$ cat config.mk
export PLATFORM = asap7
export DESIGN_NAME = branch_hazard_controller
export DESIGN_NICKNAME = d
export VERILOG_FILES = /design/src/rtl/branch_hazard_controller_pkg.sv /design/src/rtl/branch_hazard_controller_detector.sv /design/src/rtl/branch_hazard_controller.sv
export SDC_FILE = /design/constraint.sdc
export NUM_CORES = 1
export LEC_CHECK = 0
export BUFFER_PORTS_ARGS = -buffer_cell BUFx2_ASAP7_75t_R
export CAP_MARGIN = 20
export CELL_PAD_IN_SITES_DETAIL_PLACEMENT = 2
export CELL_PAD_IN_SITES_GLOBAL_PLACEMENT = 2
export CORE_ASPECT_RATIO = 1.5
export CORE_MARGIN = 3
export CORE_UTILIZATION = 35
export CORNER = BC
export DETAILED_ROUTE_END_ITERATION = 12
export PLACE_DENSITY = 0.81
export SLEW_MARGIN = 25
export SYNTH_ARGS = -nofsm -noshare
export SYNTH_HDL_FRONTEND = slang
export SYNTH_HIERARCHICAL = 1
export SYNTH_MINIMUM_KEEP_SIZE = 0
export SYNTH_SLANG_ARGS = --single-unit
$ cat constraint.sdc
# times in ps, capacitances in fF
create_clock -name i_clock -period 340 [get_ports i_clock]
set_input_delay 51 -clock i_clock [delete_from_list [all_inputs] [get_ports i_clock]]
set_output_delay 51 -clock i_clock [all_outputs]
set_load 2 [all_outputs]
$ cat src/rtl/branch_hazard_controller_pkg.sv
// Shared MIPS definitions: branch-kind codes, hazard FSM states and stall-depth codes.
// Latency: n/a (types only); backpressure: n/a.
package branch_hazard_controller_pkg;

    typedef enum logic [2:0] {
        BR_NONE = 3'd0,
        BR_JR   = 3'd1,
        BR_JALR = 3'd2,
        BR_BEQ  = 3'd3,
        BR_BNE  = 3'd4,
        BR_J    = 3'd5
    } branch_kind_e;

    typedef enum logic [1:0] {
        ST_IDLE     = 2'd0,
        ST_STALL    = 2'd1,
        ST_REDIRECT = 2'd2
    } hz_state_e;

    localparam logic [1:0] STALL_NONE = 2'd0;
    localparam logic [1:0] STALL_ONE  = 2'd1;
    localparam logic [1:0] STALL_TWO  = 2'd2;

endpackage

$ cat src/rtl/branch_hazard_controller_detector.sv
// Combinational branch operand hazard check: returns the stall depth (0/1/2) for the ID branch.
// Latency: 0 cycles; backpressure: none, pure function of its inputs.
module branch_hazard_detector
    import branch_hazard_controller_pkg::*;
#(
    parameter int CANT_BITS_FLAG_BRANCH       = 3,
    parameter int CANT_BITS_ADDRESS_REGISTROS = 5
) (
    input  logic [CANT_BITS_FLAG_BRANCH-1:0]       i_flag_branch,
    input  logic [CANT_BITS_ADDRESS_REGISTROS-1:0] i_rs,
    input  logic [CANT_BITS_ADDRESS_REGISTROS-1:0] i_rt,
    input  logic                                   i_ex_reg_write,
    input  logic                                   i_ex_mem_read,
    input  logic [CANT_BITS_ADDRESS_REGISTROS-1:0] i_ex_rd,
    input  logic                                   i_mem_mem_read,
    input  logic [CANT_BITS_ADDRESS_REGISTROS-1:0] i_mem_rd,
    output logic                                   o_branch_active,
    output logic [1:0]                             o_stall_count
);

    localparam logic [CANT_BITS_FLAG_BRANCH-1:0] K_JR  = CANT_BITS_FLAG_BRANCH'(BR_JR);
    localparam logic [CANT_BITS_FLAG_BRANCH-1:0] K_BEQ = CANT_BITS_FLAG_BRANCH'(BR_BEQ);
    localparam logic [CANT_BITS_FLAG_BRANCH-1:0] K_BNE = CANT_BITS_FLAG_BRANCH'(BR_BNE);
    localparam logic [CANT_BITS_FLAG_BRANCH-1:0] K_J   = CANT_BITS_FLAG_BRANCH'(BR_J);

    logic rt_used;
    logic dep_ex;
    logic dep_mem;

    always_comb begin
        o_branch_active = (i_flag_branch >= K_JR) && (i_flag_branch <= K_J);
        // Only the compare branches read rt; jumps and JR/JALR read rs alone.
        rt_used = (i_flag_branch == K_BEQ) || (i_flag_branch == K_BNE);
        dep_ex  = (i_ex_rd != '0) &&
                  ((i_rs == i_ex_rd) || (rt_used && (i_rt == i_ex_rd)));
        dep_mem = (i_mem_rd != '0) &&
                  ((i_rs == i_mem_rd) || (rt_used && (i_rt == i_mem_rd)));

        o_stall_count = STALL_NONE;
        if (o_branch_active) begin
            if (i_ex_mem_read && dep_ex) begin
                o_stall_count = STALL_TWO;
            end else if ((i_ex_reg_write && dep_ex) || (i_mem_mem_read && dep_mem)) begin
                o_stall_count = STALL_ONE;
            end
        end
    end

endmodule

$ cat src/rtl/branch_hazard_controller.sv
// ID-stage branch hazard controller: stalls on operand hazards, redirects PC on taken branches, keeps stats.
// Latency: stall is combinational in the detection cycle, redirect 1 cycle after resolution; i_enable_etapa=0 freezes all.
module branch_hazard_controller
    import branch_hazard_controller_pkg::*;
#(
    parameter int CANT_BITS_ADDR              = 11,
    parameter int CANT_BITS_FLAG_BRANCH       = 3,
    parameter int CANT_BITS_ADDRESS_REGISTROS = 5,
    parameter int CANT_BITS_CONTADOR          = 16
) (
    input  logic                                   i_clock,
    input  logic                                   i_reset,
    input  logic                                   i_enable_etapa,
    input  logic [CANT_BITS_FLAG_BRANCH-1:0]       i_flag_branch,
    input  logic                                   i_branch_control,
    input  logic [CANT_BITS_ADDR-1:0]              i_branch_dir,
    input  logic [CANT_BITS_ADDRESS_REGISTROS-1:0] i_rs,
    input  logic [CANT_BITS_ADDRESS_REGISTROS-1:0] i_rt,
    input  logic                                   i_ex_reg_write,
    input  logic                                   i_ex_mem_read,
    input  logic [CANT_BITS_ADDRESS_REGISTROS-1:0] i_ex_rd,
    input  logic                                   i_mem_mem_read,
    input  logic [CANT_BITS_ADDRESS_REGISTROS-1:0] i_mem_rd,
    output logic                                   o_stall,
    output logic                                   o_pc_load,
    output logic [CANT_BITS_ADDR-1:0]              o_pc_target,
    output logic                                   o_flush_if_id,
    output logic [CANT_BITS_CONTADOR-1:0]          o_branch_count,
    output logic [CANT_BITS_CONTADOR-1:0]          o_taken_count
);

    hz_state_e                     state_q, state_d;
    logic [1:0]                    stall_cnt_q, stall_cnt_d;
    logic [CANT_BITS_ADDR-1:0]     pc_target_q, pc_target_d;
    logic [CANT_BITS_CONTADOR-1:0] branch_count_q, branch_count_d;
    logic [CANT_BITS_CONTADOR-1:0] taken_count_q, taken_count_d;

    logic       branch_active;
    logic [1:0] stall_need;
    logic       run;

    function automatic logic [CANT_BITS_CONTADOR-1:0] sat_inc(
        input logic [CANT_BITS_CONTADOR-1:0] v
    );
        return (&v) ? v : v + CANT_BITS_CONTADOR'(1);
    endfunction

    branch_hazard_detector #(
        .CANT_BITS_FLAG_BRANCH      (CANT_BITS_FLAG_BRANCH),
        .CANT_BITS_ADDRESS_REGISTROS(CANT_BITS_ADDRESS_REGISTROS)
    ) u_detector (
        .i_flag_branch  (i_flag_branch),
        .i_rs           (i_rs),
        .i_rt           (i_rt),
        .i_ex_reg_write (i_ex_reg_write),
        .i_ex_mem_read  (i_ex_mem_read),
        .i_ex_rd        (i_ex_rd),
        .i_mem_mem_read (i_mem_mem_read),
        .i_mem_rd       (i_mem_rd),
        .o_branch_active(branch_active),
        .o_stall_count  (stall_need)
    );

    // Reset also gates the combinational outputs so nothing leaks while held in reset.
    assign run = i_enable_etapa & i_reset;

    always_comb begin
        state_d        = state_q;
        stall_cnt_d    = stall_cnt_q;
        pc_target_d    = pc_target_q;
        branch_count_d = branch_count_q;
        taken_count_d  = taken_count_q;
        o_stall        = 1'b0;
        o_pc_load      = 1'b0;
        o_flush_if_id  = 1'b0;

        if (run) begin
            case (state_q)
                ST_IDLE: begin
                    if (branch_active) begin
                        if (stall_need != STALL_NONE) begin
                            // The detection cycle is the first stall cycle; a one-deep hazard
                            // is fully covered by it, so the branch is re-evaluated next cycle.
                            o_stall     = 1'b1;
                            stall_cnt_d = stall_need - 2'd1;
                            state_d     = (stall_need == STALL_ONE) ? ST_IDLE : ST_STALL;
                        end else begin
                            branch_count_d = sat_inc(branch_count_q);
                            if (i_branch_control) begin
                                taken_count_d = sat_inc(taken_count_q);
                                pc_target_d   = i_branch_dir;
                                state_d       = ST_REDIRECT;
                            end
                        end
                    end
                end
                ST_STALL: begin
                    o_stall     = 1'b1;
                    stall_cnt_d = stall_cnt_q - 2'd1;
                    if (stall_cnt_q <= 2'd1) begin
                        state_d = ST_IDLE;
                    end
                end
                ST_REDIRECT: begin
                    o_pc_load     = 1'b1;
                    o_flush_if_id = 1'b1;
                    state_d       = ST_IDLE;
                end
                default: begin
                    state_d     = ST_IDLE;
                    stall_cnt_d = 2'd0;
                end
            endcase
        end
    end

    always_ff @(posedge i_clock or negedge i_reset) begin
        if (!i_reset) begin
            state_q        <= ST_IDLE;
            stall_cnt_q    <= 2'd0;
            pc_target_q    <= '0;
            branch_count_q <= '0;
            taken_count_q  <= '0;
        end else begin
            state_q        <= state_d;
            stall_cnt_q    <= stall_cnt_d;
            pc_target_q    <= pc_target_d;
            branch_count_q <= branch_count_d;
            taken_count_q  <= taken_count_d;
        end
    end

    assign o_pc_target    = pc_target_q;
    assign o_branch_count = branch_count_q;
    assign o_taken_count  = taken_count_q;

endmodule

After elaboration in Yosys (flattened, before gate mapping)
Index checks and enable logic that the tools add are counted.
Cells by class
  mux-type cells: 18
  bitwise logic cells: 5
  equal/unequal tests: 13
  order comparisons: 3
  $add $sub $neg: 4
  reduce and logical (&&, ||, !) cells: 23
Operator list (count)
  adder 16 x 1 -> 16 bit (second input constant): 2
  AND reduction 16 bit: 2
  == test 5 bit: 4
  2-to-1 mux 2 bit: 8
  AND reduction 5 bit: 2
  nonzero test 5 bit: 2
  logical AND 1 bit: 8
  AND reduction 4 bit: 2
  2-to-1 mux 1 bit: 7
  inequality test 2 bit (second input constant): 3
  one-hot mux 2 bit (3 select lines): 1
  AND reduction 6 bit: 1
  == test 2 x 1 -> 1 bit (second input constant): 2
  logical OR 1 bit: 4
  inverter 1 bit: 4
  one-hot mux 2 bit (2 select lines): 1
  subtractor 2 x 1 -> 2 bit (second input constant): 2
  == test 3 x 2 -> 1 bit (second input constant): 1
  == test 3 bit (second input constant): 1
  greater-or-equal comparator 3 x 1 -> 1 bit (second input constant): 1
  less-or-equal comparator 3 bit (second input constant): 1
  inequality test 3 bit (second input constant): 1
  == test 2 bit (second input constant): 1
  less-or-equal comparator 2 x 1 -> 1 bit (second input constant): 1
  other kinds (4): 4
Word-level totals
  word-level logic and storage cells: 71
  output and inout bits: 46
  input port bits: 41
  flip-flop bits (word level): 47

Logic depth before layout (Yosys ltp)
Gate-level depths: netlist (run 1).
  depth in word-level cells: 15
  depth in mapped cells: 11
  depth with buffers taken out: 11

Hierarchy
Netlist (run 1), hierarchy kept.
By module, submodules not included
  branch_hazard_controller: area each 35.240 µm², sequential area each 17.817 µm², instances 1, cells each 236
  branch_hazard_detector: area each 5.336 µm², sequential area each 0.000 µm², instances 1, cells each 41

Worst setup path before layout (run 1)
Ideal clock, no wire load.
  kind: in2reg
  from: in i_rs[1]
  to: reg taken_count_q[4], in the netlist o_taken_count[4]
  path buffers: 0
  arrival: 285.3 ps
  path slack: 40.0 ps
  library setup time: 14.7 ps
  cell stages on the path: 10
  data required time: 325.3 ps
  path through: XNOR2x2 -> AND2x2 -> AO32x1 -> AND3x1 -> OA211x2 -> NOR2x1 -> AND4x1 -> OAI21x1 -> OR5x1 -> XNOR2x2
On the way
  word-level cells in the longest chain between the ends: 11
  elaborated cells on any way between the ends: 16
  classes of those cells: 2 x eq/ne; 3 x mux; 1 x bitwise; 10 x reduce/logical
RTL lines
  from (decl): RTL line branch_hazard_controller.sv:17  | input logic [CANT_BITS_ADDRESS_REGISTROS-1:0] i_rs,
  == test 5 bit (on tied branches): RTL line branch_hazard_controller_detector.sv:35, branch_hazard_controller_detector.sv:37
  logical OR 1 bit (on tied branches): RTL line branch_hazard_controller_detector.sv:35, branch_hazard_controller_detector.sv:37
  logical AND 1 bit (on tied branches): RTL line branch_hazard_controller_detector.sv:34, branch_hazard_controller_detector.sv:36
  logical AND 1 bit: RTL line branch_hazard_controller_detector.sv:43  | end else if ((i_ex_reg_write && dep_ex) || (i_mem_mem_read && dep_mem)) begin
  logical OR 1 bit: RTL line branch_hazard_controller_detector.sv:43
  2-to-1 mux 1 bit: RTL line branch_hazard_controller_detector.sv:43
  2-to-1 mux 2 bit (*): RTL line branch_hazard_controller_detector.sv:41  | if (i_ex_mem_read && dep_ex) begin
  2-to-1 mux 2 bit (*): RTL line branch_hazard_controller_detector.sv:40  | if (o_branch_active) begin
  net stall_need[0]: RTL line branch_hazard_controller.sv:39  | logic [1:0] stall_need;
  nonzero test 2 bit (*): RTL line branch_hazard_controller.sv:81  | if (stall_need != STALL_NONE) begin
  inverter 1 bit (no line) (*)
  AND reduction 6 bit (no line) (*)
  to (signal assigned): RTL line branch_hazard_controller.sv:129  | taken_count_q <= taken_count_d;
  to (decl): RTL line branch_hazard_controller.sv:36  | logic [CANT_BITS_CONTADOR-1:0] taken_count_q, taken_count_d;
Mark *: on every way through the listed nets, which the timed path passes. The rest lies on a longest branch.
A chain may end at the register's enable or synchronous reset.

Final worst setup path (run 1)
  from: in i_ex_rd[2]
  to: out o_stall
On the way
  word-level cells in the longest chain between the ends: 14
  elaborated cells on any way between the ends: 17
  classes of those cells: 2 x eq/ne; 7 x mux; 8 x reduce/logical
RTL lines
  from (decl): RTL line branch_hazard_controller.sv:21  | input logic [CANT_BITS_ADDRESS_REGISTROS-1:0] i_ex_rd,
  == test 5 bit: RTL line branch_hazard_controller_detector.sv:35  | ((i_rs == i_ex_rd) || (rt_used && (i_rt == i_ex_rd)));
  logical AND 1 bit: RTL line branch_hazard_controller_detector.sv:35
  logical OR 1 bit: RTL line branch_hazard_controller_detector.sv:35
  logical AND 1 bit (*): RTL line branch_hazard_controller_detector.sv:34  | dep_ex = (i_ex_rd != '0) &&
  logical AND 1 bit: RTL line branch_hazard_controller_detector.sv:43
  logical OR 1 bit: RTL line branch_hazard_controller_detector.sv:43
  2-to-1 mux 1 bit: RTL line branch_hazard_controller_detector.sv:43
  2-to-1 mux 2 bit (*): RTL line branch_hazard_controller_detector.sv:41
  2-to-1 mux 2 bit (*): RTL line branch_hazard_controller_detector.sv:40
  net stall_need[0]: RTL line branch_hazard_controller.sv:39
  nonzero test 2 bit (*): RTL line branch_hazard_controller.sv:81
  2-to-1 mux 1 bit (*): RTL line branch_hazard_controller.sv:81
  2-to-1 mux 1 bit (*): RTL line branch_hazard_controller.sv:80  | if (branch_active) begin
  one-hot mux 1 bit (2 select lines) (*): RTL line branch_hazard_controller.sv:78  | case (state_q)
  2-to-1 mux 1 bit (*): RTL line branch_hazard_controller.sv:77  | if (run) begin
  to (decl): RTL line branch_hazard_controller.sv:24  | output logic o_stall,
Marks and branches as above.

==> results.sh, run 1 <==
export IMPL_worst_hold_slack_ps=19.2
export IMPL_finish_net_count=455
export IMPL_cts_inserted_buffers=5
export IMPL_clockBufferDepth=2
export IMPL_total_power_of_the_final_layout_uw=655
export IMPL_hold_viol=0
export IMPL_synth_main_ff_cell="DFFASRHQNx1_ASAP7_75t_R"
export IMPL_drt_initial_drc_count=35
export IMPL_ys_async_sr_fraction=1.00
export IMPL_cts_root_buffer_cell="BUFx4_ASAP7_75t_R"
export IMPL_num_antenna_cells=0
export IMPL_drt_pass1_iter_count=4
export IMPL_pwr_density_cell_nw_per_um2=12600
export IMPL_avgViaCountPerCell=5.96
export IMPL_worstHoldPathType="primary input to flip-flop"
export IMPL_hpwl_um=991
export IMPL_numPortBuffers=86
export IMPL_synth_top_cells_by_area="DFFASRHQNx1_ASAP7_75t_R, XNOR2x2_ASAP7_75t_R, INVx1_ASAP7_75t_R"
export IMPL_top_level_ports=87
export IMPL_synth_top_cell_area_share=0.439
export IMPL_cts_tree="built"
export IMPL_detail_route_antenna_nets=0
export IMPL_core_area_um2=111
export IMPL_critPathLaunchType="primary input"
export IMPL_relSlewSlack=0.619
export IMPL_die_height_um=19.2
export IMPL_ys_top_cells_by_count="INVx1_ASAP7_75t_R, DFFASRHQNx1_ASAP7_75t_R, XNOR2x2_ASAP7_75t_R, AND2x2_ASAP7_75t_R, AO21x1_ASAP7_75t_R"
export IMPL_placement_cell_area_um2=51.5
export IMPL_netlist_instances=277
export IMPL_type_of_the_setup_path_with_the_least_slack="primary input to output pin"
export IMPL_status="finished clean"
export IMPL_gp_congestion=0.554
export IMPL_skew_ps=2.65
export IMPL_synth_sequential_area_ratio=0.439
export IMPL_start_util=0.366
export IMPL_floorplan_die_area_um2=284
export IMPL_period_needed_ps=287
export IMPL_grt_overflow_total=0
export IMPL_setup_tns_ps=0
export IMPL_global_route_usage_total=0.0492
export IMPL_layout_area_overhead_vs_synth_pct=28.5
export IMPL_fmax_mhz=3490
export IMPL_later_pin_clock_latency_in_the_skew_report_ps=43
export IMPL_cp_required_ps=289
export IMPL_clk_transition_reported_paths_ps=19
export IMPL_wl_per_cell_um=2.28
export IMPL_clock_sink_count=47
export IMPL_worst_path_max_fanout=6
export IMPL_finalWirelength_um=1160
export IMPL_drv_cap=0
export IMPL_chipWidth_um=14.8
export IMPL_synth_warnings=33
export IMPL_cts_post_setup_buffers_inserted=0
export IMPL_timing_final_setup_violations=0
export IMPL_synth_seq_cells=47
export IMPL_postSynthAreaPerCell_um2=0.146
export IMPL_grt_setup_unrepaired="false"
export IMPL_vdd_drop_max_mv=2.55
export IMPL_finish_instance_area_um2=52.2
export IMPL_num_rows=47
export IMPL_final_max_slew_viol_count=0
export IMPL_synth_most_common_cell="INVx1_ASAP7_75t_R"
export IMPL_first_global_vias=3174
export IMPL_count_of_cell_types_in_the_netlist=32
export IMPL_hold_buffers=0
export IMPL_grt_pass1_wl_um=1760
export IMPL_syn_area_um2=40.6
export IMPL_worst_pin_slew_ps=122
export IMPL_setup_worst_path_end_class="output pin"
export IMPL_cts_htree_levels=2
export IMPL_arrival_ps=236
export IMPL_timing_final_crit_share=0.844
export IMPL_leakage_power_of_the_design_uw=0.0278
export IMPL_yosysTopAreaCell="DFFASRHQNx1_ASAP7_75t_R"
export IMPL_post_cts_resize_count=0
export IMPL_grt_start_max_net_pins=48
export IMPL_drive_above_1_share=0.425
export IMPL_dr_total_vias=3026
export IMPL_drc_errors=0
==> metrics by stage <==
step / util / worst slack (ps) / std cells
after detailed placement: 0.464 / 17.0 / 501
after global placement: 0.464 / 21.7 / 501
final: 0.470 / 53.1 / 508
after floorplan: - / 40.0 / 323
after global routing: 0.470 / 47.8 / 508
after CTS: 0.470 / 53.0 / 508
==> metal layers <==
| metal | vias up | GRT usage | wire length [um] |
|---|---|---|---|
| M7 | - | 0 | 0 |
| M6 | 0 | 0 | 0 |
| M5 | 0 | 0.0215 | 71 |
| M4 | 44 | 0.0370 | 170 |
| M3 | 150 | 0.106 | 580 |
| M2 | 1685 | 0.0758 | 333 |
| M1 | 1147 | - | - |
==> cell type report <==
type                            instances  area (um^2)
Inverter                               49         2.16
Fill cell                             763         58.9
Sequential cell                        47         17.8
Clock inverter                          1       0.0729
Timing Repair Buffer                   89         6.53
Tie cell                               47         2.06
Tap cell                               94         2.74
Clock buffer                            6        0.583
Multi-Input combinational cell        175         20.2
==> power by group <==
part           total [uW]  switching, uW  leakage [uW]  internal, uW
registers             280           43.1       0.00535           237
clock network         106           65.4      0.000473          40.9
logic                 269            126        0.0220           143
==> worst paths after layout <==
path / startpoint / end / slack (ps) / depth (start not counted)
setup reg to reg: o_taken_count[1]$_DFFE_PN0P_ / o_taken_count[11]$_DFFE_PN0P_ / 102 / 5
max in group asynchronous: i_reset / o_taken_count[2]$_DFFE_PN0P_ / 267 / 2
min in group asynchronous: i_reset / o_branch_count[6]$_DFFE_PN0P_ / 37 / 2
hold / removal: i_branch_dir[6] / o_pc_target[6]$_DFFE_PN0P_ / 19 / 2
hold reg to reg: o_branch_count[15]$_DFFE_PN0P_ / o_branch_count[15]$_DFFE_PN0P_ / 42 / 1
setup / recovery: i_ex_rd[2] / o_stall / 53 / 9
==> worst max-delay path: stages <==
cell                 delay (ps)
BUFx2_ASAP7_75t_R            15
XNOR2x2_ASAP7_75t_R          26
AND3x1_ASAP7_75t_R           11
AO32x1_ASAP7_75t_R           29
AND3x1_ASAP7_75t_R           15
OA211x2_ASAP7_75t_R          29
OA21x2_ASAP7_75t_R           20
OA211x2_ASAP7_75t_R          22
BUFx2_ASAP7_75t_R            17
==> placed cells by master, fill, tap and decap left out, drive strengths merged <==
master / count
BUF: 95
INV: 50
DFFASRHQN: 47
TIEHI: 47
XNOR2: 43
AND2: 20
AO21: 20
OR4: 14
OR3: 12
AND3: 11
OR5: 8
NOR2: 8
OAI21: 7
OA21: 6
NAND2: 4
AND4: 4
OA211: 3
NOR3: 3
OR2: 2
NAND3: 2
AO32: 2
AND5: 2
AOI221: 1
AO221: 1
OAI22: 1
AOI21: 1
==> cells by family (layout without fill, tap and decap cells) <==
logic type | after synthesis | in the layout | share of synthesized area
buffers and inverters | 54 | 145 | 0.0622
AOI/OAI and AO/OA | 42 | 42 | 0.108
DFF | 47 | 47 | 0.439
xor gates and xnor gates | 43 | 43 | 0.170
and+or+nand+nor | 90 | 90 | 0.220
other | 1 | 47 | 0.00108
==> registers in the layout (all words and copies together), names as in the netlist <==
register and count:
state_q 2, o_taken_count 16, o_branch_count 16, stall_cnt_q 2
o_pc_target 11
(Power assumes the default switching activity.)
==> run 2: changes to the inputs <==
==> constraint.sdc (replaced) <==
# times in ps, capacitances in fF
create_clock -name i_clock -period 287 [get_ports i_clock]
set_input_delay 43.05 -clock i_clock [delete_from_list [all_inputs] [get_ports i_clock]]
set_output_delay 43.05 -clock i_clock [all_outputs]
set_load 2 [all_outputs]
==> run 2 against run 1 <==
Against the previous run: sequential share of layout area shrank 1.1 points; clock power grew 25%; final area grew 3.5%; total power grew 20%; register-to-register slack lost 48 ps; sequential power grew 19%; global-route usage shrank 0.091 points; routed wire length shrank 1.0%; clock-buffer cell count is the same.
==> results.sh, run 2 (synthesis results as in run 1) <==
export IMPL_cts_htree_levels=2
export IMPL_leakage_power_of_the_design_uw=0.0298
export IMPL_layout_commonest_cell="BUFx2_ASAP7_75t_R"
export IMPL_detail_route_antenna_nets=0
export IMPL_clockBufferDepth=2
export IMPL_drc_errors=0
export IMPL_r2r_cells=5
export IMPL_worstHoldPathType="primary input to flip-flop"
export IMPL_post_cts_resize_count=0
export IMPL_top_level_ports=87
export IMPL_critPathLaunchType="primary input"
export IMPL_worst_path_max_fanout=6
export IMPL_worst_pin_slew_ps=113
export IMPL_drt_pass1_iter_count=4
export IMPL_num_rows=47
export IMPL_global_route_usage_total=0.0483
export IMPL_floorplan_die_area_um2=284
export IMPL_gp_congestion=0.551
export IMPL_cts_post_setup_buffers_inserted=0
export IMPL_holdPathStages=2
export IMPL_setup_worst_path_end_class="output pin"
export IMPL_cp_required_ps=244
export IMPL_start_util=0.366
export IMPL_core_area_um2=111
export IMPL_clk_transition_reported_paths_ps=21
export IMPL_finalWirelength_um=1140
export IMPL_final_max_slew_viol_count=0
export IMPL_status="finished clean"
export IMPL_drt_initial_drc_count=49
export IMPL_fillers=783
export IMPL_hold_buffers=0
export IMPL_layout_area_overhead_vs_synth_pct=33.0
export IMPL_pwr_density_cell_nw_per_um2=14600
export IMPL_layout_cells_most_common_list="BUFx2_ASAP7_75t_R, INVx1_ASAP7_75t_R, DFFASRHQNx1_ASAP7_75t_R, TIEHIx1_ASAP7_75t_R, XNOR2x2_ASAP7_75t_R"
export IMPL_hold_viol=0
export IMPL_grt_pass1_wl_um=1730
export IMPL_num_antenna_cells=0
export IMPL_relSlewSlack=0.648
export IMPL_wirelength_m2_um=346
export IMPL_first_global_vias=3227
export IMPL_drive_above_1_share=0.456
export IMPL_later_pin_clock_latency_in_the_skew_report_ps=44
export IMPL_timing_final_setup_violations=0
export IMPL_timing_critical_path_slowest_cell_delay_ps=31
export IMPL_fmax_mhz=3660
export IMPL_period_needed_ps=273
export IMPL_grt_overflow_total=0
export IMPL_wl_m3_um=597
export IMPL_die_height_um=19.2
export IMPL_crit_chain="BUFx2 -> XNOR2x2 -> AND2x2 -> AO32x1 -> AND3x1 -> OA211x2 -> OA21x2 -> OA211x2 -> BUFx2"
export IMPL_r2r_slack_ps=55
export IMPL_total_power_of_the_final_layout_uw=787
export IMPL_skew_ps=3.37
export IMPL_wl_per_cell_um=2.17
export IMPL_timing_final_crit_share=0.953
export IMPL_arrival_ps=230
export IMPL_drv_cap=0
export IMPL_avgViaCountPerCell=5.73
export IMPL_hpwl_um=993
export IMPL_vdd_drop_max_mv=3.38
export IMPL_numPortBuffers=86
export IMPL_dr_total_vias=3026
export IMPL_chipWidth_um=14.8
export IMPL_grt_start_max_net_pins=48
export IMPL_cts_inserted_buffers=5
export IMPL_finish_net_count=474
export IMPL_clock_sink_count=47
export IMPL_cts_root_buffer_cell="BUFx4_ASAP7_75t_R"
export IMPL_grt_setup_unrepaired="false"
export IMPL_cp_slowest_cell="OA211x2_ASAP7_75t_R"
export IMPL_cts_tree="built"
export IMPL_type_of_the_setup_path_with_the_least_slack="primary input to output pin"
export IMPL_setup_tns_ps=0
export IMPL_wl_m4_um=154
run 2: area by class of cell:
class | count | area, um^2 | area share
tie cells | 47 | 2.06 | 0.0381
clock inverters | 2 | 0.146 | 0.00270
multi-input cells | 175 | 20.3 | 0.376
inverters | 49 | 2.16 | 0.0400
clock buffers | 6 | 0.583 | 0.0108
flip-flops and latches | 47 | 17.8 | 0.330
repair buffers | 108 | 8.19 | 0.152
well taps | 94 | 2.74 | 0.0508
run 2: worst max-delay path: cells and delay by family:
family,cells,cell delay (ps)
AND/OR/NAND/NOR,2,29
AO/OA/AOI/OAI,4,100
buffers and inverters,2,31
XOR/XNOR,1,25
run 2: power breakdown:
group | total [uW] | leakage, uW | internal (uW) | switching [uW]
clock | 132 | 0.000522 | 50.2 | 81.9
sequential | 333 | 0.00535 | 281 | 52.0
combinational | 322 | 0.0239 | 175 | 147
run 2: metrics by stage:
stage	util	std cells	setup WS, ps	instance area (um^2)	hold WS [ps]
floorplan	-	323	0.605	42.7	26.1
global placement	0.480	520	-14.1	53.2	41.6
detailed placement	0.480	520	-18.5	53.2	41.5
CTS	0.486	528	13.7	54.0	8.94
global route	0.486	528	9.44	54.0	7.70
finish	0.486	528	13.5	54.0	9.55
run 2: layer usage:
layer	track usage	part of all wire
M2	0.0753	0.30
M3	0.108	0.52
M4	0.0334	0.13
M5	0.0168	0.038
M6	0	0
M7	0	0
run 2: final timing paths:
kind,from,to
min in group asynchronous,i_reset,o_branch_count[8]$_DFFE_PN0P_
min,i_branch_dir[1],o_pc_target[1]$_DFFE_PN0P_
max reg2reg,o_taken_count[1]$_DFFE_PN0P_,o_taken_count[11]$_DFFE_PN0P_
max,i_ex_rd[1],o_stall
min reg2reg,o_branch_count[15]$_DFFE_PN0P_,o_branch_count[15]$_DFFE_PN0P_
max in group asynchronous,i_reset,o_taken_count[5]$_DFFE_PN0P_
